--- src/rtl/data_mem_responder_if.sv ---
// Request/response bundle between the core's load/store path and the data
// memory responder.
//   req_valid/req_ready : request handshake (core -> memory)
//   mem_read/mem_write  : request kind, qualified by req_valid
//   addr/wdata          : byte address and store data
//   rsp_valid           : one-cycle response pulse (memory -> core)
//   rdata/rsp_err       : load data and rejection flag, valid with rsp_valid
// Modports: master = core side, slave = memory side.
interface data_mem_responder_if;
  logic        req_valid;
  logic        req_ready;
  logic        mem_read;
  logic        mem_write;
  logic [15:0] addr;
  logic [15:0] wdata;
  logic        rsp_valid;
  logic [15:0] rdata;
  logic        rsp_err;

  modport master (
    output req_valid, mem_read, mem_write, addr, wdata,
    input  req_ready, rsp_valid, rdata, rsp_err
  );

  modport slave (
    input  req_valid, mem_read, mem_write, addr, wdata,
    output req_ready, rsp_valid, rdata, rsp_err
  );
endinterface

--- src/rtl/data_mem_responder.sv ---
// Word-addressed 16-bit data memory responding to the core's load/store
// requests. One request is accepted at a time, WAIT_CYCLES wait states are
// inserted, the access is performed and a one-cycle response is returned.
//   clk   : system clock, rising edge
//   rst_n : asynchronous active-low reset (control and response registers)
//   bus   : slave side of data_mem_responder_if (request + response)
// Parameters:
//   ADDR_W      : word-address width, depth = 2**ADDR_W words
//   WAIT_CYCLES : wait states before each access, 0..15
module data_mem_responder #(
  parameter int ADDR_W      = 8,
  parameter int WAIT_CYCLES = 2
) (
  input  logic                 clk,
  input  logic                 rst_n,
  data_mem_responder_if.slave  bus
);

  localparam int DEPTH = 1 << ADDR_W;

  typedef enum logic [1:0] {
    IDLE = 2'd0,
    BUSY = 2'd1,
    RESP = 2'd2
  } state_t;

  state_t              state;
  state_t              state_nxt;
  logic [3:0]          cnt;
  logic [3:0]          cnt_nxt;
  logic                accept;
  logic                access;

  logic [15:0]         addr_p0;
  logic [15:0]         wdata_p0;
  logic                rd_p0;
  logic                wr_p0;
  logic                err_p0;
  logic [ADDR_W-1:0]   index_p0;

  logic [15:0]         mem [DEPTH];

  // A request is rejected when misaligned, beyond the array, or when it is
  // not exactly one of load/store.
  function automatic logic req_err(input logic [15:0] a,
                                   input logic        rd,
                                   input logic        wr);
    logic [15:0] hi;
    hi = a >> (ADDR_W + 1);
    return a[0] | (hi != 16'd0) | (rd == wr);
  endfunction

  assign bus.req_ready = (state == IDLE);
  assign accept        = bus.req_valid && (state == IDLE);
  assign access        = (state == BUSY) && (cnt == 4'd0);
  assign index_p0      = addr_p0[ADDR_W:1];
  assign err_p0        = req_err(addr_p0, rd_p0, wr_p0);

  always_comb begin
    state_nxt = state;
    cnt_nxt   = cnt;
    case (state)
      IDLE: begin
        if (accept) begin
          state_nxt = BUSY;
          cnt_nxt   = 4'(WAIT_CYCLES);
        end
      end
      BUSY: begin
        if (cnt != 4'd0) begin
          cnt_nxt = cnt - 4'd1;
        end else begin
          state_nxt = RESP;
        end
      end
      RESP:    state_nxt = IDLE;
      default: state_nxt = IDLE;
    endcase
  end

  always_ff @(posedge clk or negedge rst_n) begin
    if (!rst_n) begin
      state <= IDLE;
      cnt   <= 4'd0;
    end else begin
      state <= state_nxt;
      cnt   <= cnt_nxt;
    end
  end

  // Stage p0: request captured at accept, held through the wait states.
  always_ff @(posedge clk) begin
    if (accept) begin
      addr_p0  <= bus.addr;
      wdata_p0 <= bus.wdata;
      rd_p0    <= bus.mem_read;
      wr_p0    <= bus.mem_write;
    end
  end

  // Stage p1: access edge. Storage write and registered response share it,
  // so a load accepted after a store always sees the stored value.
  always_ff @(posedge clk) begin
    if (access && !err_p0 && wr_p0) begin
      mem[index_p0] <= wdata_p0;
    end
  end

  always_ff @(posedge clk or negedge rst_n) begin
    if (!rst_n) begin
      bus.rsp_valid <= 1'b0;
      bus.rdata     <= 16'h0000;
      bus.rsp_err   <= 1'b0;
    end else begin
      bus.rsp_valid <= access;
      if (access) begin
        bus.rdata   <= (err_p0 || wr_p0) ? 16'h0000 : mem[index_p0];
        bus.rsp_err <= err_p0;
      end
    end
  end

endmodule
--- src/flat_wrapper.sv ---
// flat-port wrapper written by rule: the top's interface ports become plain ports
module data_mem_responder_flat 
#(
  parameter int ADDR_W      = 8,
  parameter int WAIT_CYCLES = 2
)
  (clk, rst_n, bus_req_valid, bus_mem_read, bus_mem_write, bus_addr, bus_wdata, bus_req_ready, bus_rsp_valid, bus_rdata, bus_rsp_err);
  data_mem_responder_if bus_i ();
  input  logic clk;
  input  logic rst_n;
  input wire logic [$bits(bus_i.req_valid)-1:0] bus_req_valid;
  input wire logic [$bits(bus_i.mem_read)-1:0] bus_mem_read;
  input wire logic [$bits(bus_i.mem_write)-1:0] bus_mem_write;
  input wire logic [$bits(bus_i.addr)-1:0] bus_addr;
  input wire logic [$bits(bus_i.wdata)-1:0] bus_wdata;
  output wire logic [$bits(bus_i.req_ready)-1:0] bus_req_ready;
  output wire logic [$bits(bus_i.rsp_valid)-1:0] bus_rsp_valid;
  output wire logic [$bits(bus_i.rdata)-1:0] bus_rdata;
  output wire logic [$bits(bus_i.rsp_err)-1:0] bus_rsp_err;
  assign bus_i.req_valid = bus_req_valid;
  assign bus_i.mem_read = bus_mem_read;
  assign bus_i.mem_write = bus_mem_write;
  assign bus_i.addr = bus_addr;
  assign bus_i.wdata = bus_wdata;
  assign bus_req_ready = bus_i.req_ready;
  assign bus_rsp_valid = bus_i.rsp_valid;
  assign bus_rdata = bus_i.rdata;
  assign bus_rsp_err = bus_i.rsp_err;
  data_mem_responder #(.ADDR_W(ADDR_W), .WAIT_CYCLES(WAIT_CYCLES)) u_core (.clk(clk), .rst_n(rst_n), .bus(bus_i));
endmodule
--- config.mk ---
export PLATFORM = ihp-sg13g2
export DESIGN_NAME = data_mem_responder_flat
export DESIGN_NICKNAME = d
export VERILOG_FILES = /design/src/rtl/data_mem_responder_if.sv /design/src/rtl/data_mem_responder.sv /design/src/flat_wrapper.sv
export SDC_FILE = /design/constraint.sdc
export NUM_CORES = 2
export LEC_CHECK = 0
export BUFFER_PORTS_ARGS = -buffer_cell sg13g2_buf_1
export CORE_ASPECT_RATIO = 1.1
export CORE_MARGIN = 25
export CORE_UTILIZATION = 45
export CTS_CLUSTER_DIAMETER = 120
export DETAILED_ROUTE_END_ITERATION = 12
export SLEW_MARGIN = 10
export SYNTH_ARGS = -nofsm -noshare
export SYNTH_HDL_FRONTEND = slang
export SYNTH_SLANG_ARGS = --single-unit
--- constraint.sdc ---
create_clock -name clk -period 2.3 [get_ports clk]
set_input_delay 0.115 -clock clk [delete_from_list [all_inputs] [get_ports clk]]
set_output_delay 0.115 -clock clk [all_outputs]
set_load 0.02 [all_outputs]
==> run_results.csv <==
group,metric,value,unit
layout,utilization,55.79,%
grt,grt_use_metal2,28.12,%
power,clkPwrFrac,30.1,%
power,swShare,24.37,%
drt,finalWirelength,872.6,mm
timing,drv_fanout,8,
yosys,ys_seq_area_share,56.98,%
timing,rsz0062_at_grt,"yes",
yosys,synth_ff_type,"dfrbpq_1",
setup_path,reg2reg_slack,-0.13,ns
clocking,clock_latency,0.60,ns
hold_path,hold_path_class,"in -> reg",
run,maxCapViolCount,0,
timing,timing.fmax,412.1,MHz
drt,vias_per_cell,6.288,
yosys,post_synth_instance_area,0.3578,mm^2
yosys,synth_area_per_cell,28.45,um^2
power,leakagePower,25540,nW
layout,area_growth,23.68,%
yosys,synth_cell_types,35,
drt,postRouteAntennaNets,0,
power,ir_worst_vdd,14.91,mV
clocking,cts_tree,"built",
setup_path,cpMaxStageDelayCell,"nand4_1",
grt,metal4_usage,0.7603,%
clocking,clock_sinks,4162,
yosys,muxShareOfSynthArea,33.01,%
drt,wire_per_inst,45.68,um
floorplanning,fp.dieH,985.2,um
yosys,synth-compound-area-share,1.398,%
floorplanning,dieArea,0.8869,mm^2
power,p_int,174.8,mW
setup_path,critical_path_class,"reg -> reg",
timing,setup_violations,27,
clocking,cts_buffers,719,
place,dp_cells,18030,
yosys,synth_seq_cells,4162,
layout,fillers,38330,
place,gp_congestion,0.5521,
power,pwr-share-comb,26.8,%
place,place_area,0.4014,mm^2
drt,drc_errors,0,
timing,max-slew-margin-rel,67.42,%
layout,layout.nets,19110,
layout,instances_no_fill,19100,
drt,vias,120100,
yosys,synthTopCellsByCount,"4349 x mux2_1, 4162 x dfrbpq_1, 1029 x mux4_1, 607 x buf_1, 324 x buf_8",
clocking,cts.clk_slew.worst_paths,0.03,ns
floorplanning,rows,247,
place,hpwl,676.0,mm
floorplanning,io_pins,56,
timing,timing.final.hold_violations,0,
yosys,synth.most_common_cell,"mux2_1",
timing,skew,0.05391,ns
drt,drtIter0Drc,7713,
layout,drive_above_1_share,13.94,%
place,post-place-ws,-0.4828,ns
timing,slew_viol_final,0,
grt,grt_usage,12.26,%
timing,worst_pin_slew,0.8168,ns
yosys,synth_comb_area_leader,"multiplexers",
yosys,yosys-top-cells-area,"dfrbpq_1 57%, mux2_1 22%, mux4_1 11%",
floorplanning,core_area,0.7932,mm^2
yosys,synthCells,12580,
setup_path,cp.buffers_inverters,5,
setup_path,critPathMaxStageDelay,0.32,ns
grt,grt_pass1_vias,126100,
yosys,yosys.area_share.simple,2.595,%
timing,setup_ws,-0.1263,ns
layout,fin_area,0.4426,mm^2
clocking,cts_buffer_depth,5,
setup_path,startpoint_type,"register",
setup_path,cp_cell_sequence,"inv_1, buf_8, buf_2, nor2_1, buf_1, nand4_1, nand4_1, a221oi_1, buf_2, a21o_1, o21ai_1",
drt,firstDrtPassIters,5,
grt,grt_max_degree,17,
power,power_density,522.5,mW/mm^2
clocking,h-tree-depth,7,
hold_path,hold_path_end,"u_core.addr_p0[3]",
yosys,synth_xor_area_share,0.004057,%
grt,top_usage_layer,"Metal2",
power,p_switching,56.36,mW
setup_path,worstPathArrival,2.89,ns
grt,grt_util_metal3,20.62,%
power,seqPwrFrac,43.1,%
clocking,cts-root-buf,"buf_16",
outcome,status,"finished, violations left",
yosys,yosys.area.top_type,"dfrbpq_1",
floorplanning,start_util,45.11,%
grt,grt.overflow.total,0,
place,portBuffers,55,
floorplanning,dieWidth,900.2,um
yosys,yosys_warnings,1,
hold_path,min-delay-start,"bus_addr[3]",
setup_path,r2r-end,"u_core.bus.rdata[15]",
timing,fin_crit,2.426,ns
hold_path,holdPathStages,3,
setup_path,endpoint_kind,"register",
setup_path,cp_max_fo,7,
grt,grt_pass1_wl,1187,mm
setup_path,critPathRequiredTime,2.76,ns
outcome,violations,"max-fanout violations, negative setup slack",
floorplanning,nWellTaps,0,
setup_path,r2r_cells,11,
timing,fin_crit_sh,105.5,%
yosys,yosysTopAreaCellShare,56.98,%
setup_path,crit_family,"buffers and inverters",
grt,antenna_found_initial,25,
==> worst min-delay path, stage by stage <==
cell and delay [ns]:
dlygate4sd3_1 0.35, buf_1 0.16, mux2_1 0.18
==> timing repair <==
action	in CTS	in global routing
gates resized for setup	108	419
hold endpoints to repair	52	9
hold buffers	61	5
pin swaps	34	28
setup endpoints to repair	582	3817
setup buffers	64	207
==> flip-flops by register name (all words and copies together) (netlist names), named ones only <==
register              flops
u_core.state              2
u_core.bus.rsp_err        1
u_core.rd_p0              1
u_core.mem             4096
u_core.wr_p0              1
u_core.wdata_p0          16
u_core.bus.rsp_valid      1
u_core.addr_p0           16
u_core.bus.rdata         16
u_core.cnt                4
==> routing by layer <==
| layer | routed length, um | share of wire, % | vias up |
|---|---|---|---|
| Metal5 | 6331 | 0.73 | - |
| Metal1 | - | - | 59610 |
| Metal3 | 397000 | 45 | 3010 |
| Metal4 | 36720 | 4.2 | 220 |
| Metal2 | 432500 | 50 | 57280 |
==> how the worst max path moves through the flow <==
stage	start	to	slack, ns	depth (start not counted)
after CTS	register	u_core.bus.rdata[13]	-0.10	12
after detailed placement	register	u_core.bus.rdata[13]	-0.48	12
final	register	u_core.bus.rdata[15]	-0.13	11
after floorplan	u_core.cnt[0]	u_core.mem[196][10]	0.58	14
after global routing	u_core.addr_p0[13]	u_core.mem[107][1]	-0.28	15
after global placement	register	u_core.bus.rdata[13]	-0.52	12
==> cells in the final DEF (no fill, tap or decap), drive strengths merged, types with 71 or more instances in the layout <==
master and count:
a221oi 71, dfrbpq 4162, o21ai 158, buf 3814, nand3 94, nor2 282, mux2 4349, mux4 1029
tiehi 4138, nand2 292, nand2b 137, a22oi 168
==> final cells by class <==
cell class,instances,area (um^2),share of cell area [%]
clock buffer,731,33140,7.488
clock inverter,2,16.33,0.003690
inverter,25,136.1,0.03075
sequential,4162,203900,46.07
multi-input combinational,6882,132700,29.98
antenna,13,70.76,0.01599
timing repair buffer,3149,42570,9.619
tie,4138,30030,6.786
==> cells by family after synthesis <==
kind of cell	after synthesis
mux	5378
xor+xnor	1
simple gates	1033
flops	4162
compound gates	470
other cells	1
buf+inv	1532
==> power groups by stage <==
stage                     logic (mW)  clock network [mW]  registers, mW
after floorplan                 36.1                   0           99.5
after global placement          60.8                   0            100
after detailed placement        60.8                   0            100
after CTS                       61.3                69.5           99.6
after global routing            64.7                72.3           99.7
final                           62.1                69.5           99.6
==> per-stage QoR <==
step / power, mW / hold WS, ns / setup TNS [ns]
3_3_place_gp: 161.2 / 0.2712 / -25.35
5_1_grt: 236.7 / 0.01631 / -434.69
6_report: 231.2 / 0.2640 / -0.7162
2_1_floorplan: 135.7 / 0.1959 / 0
4_1_cts: 230.4 / 0.02740 / -0.1334
3_5_place_dp: 161.2 / 0.2818 / -39.25
No activity file was read; power rests on OpenSTA's default activity.
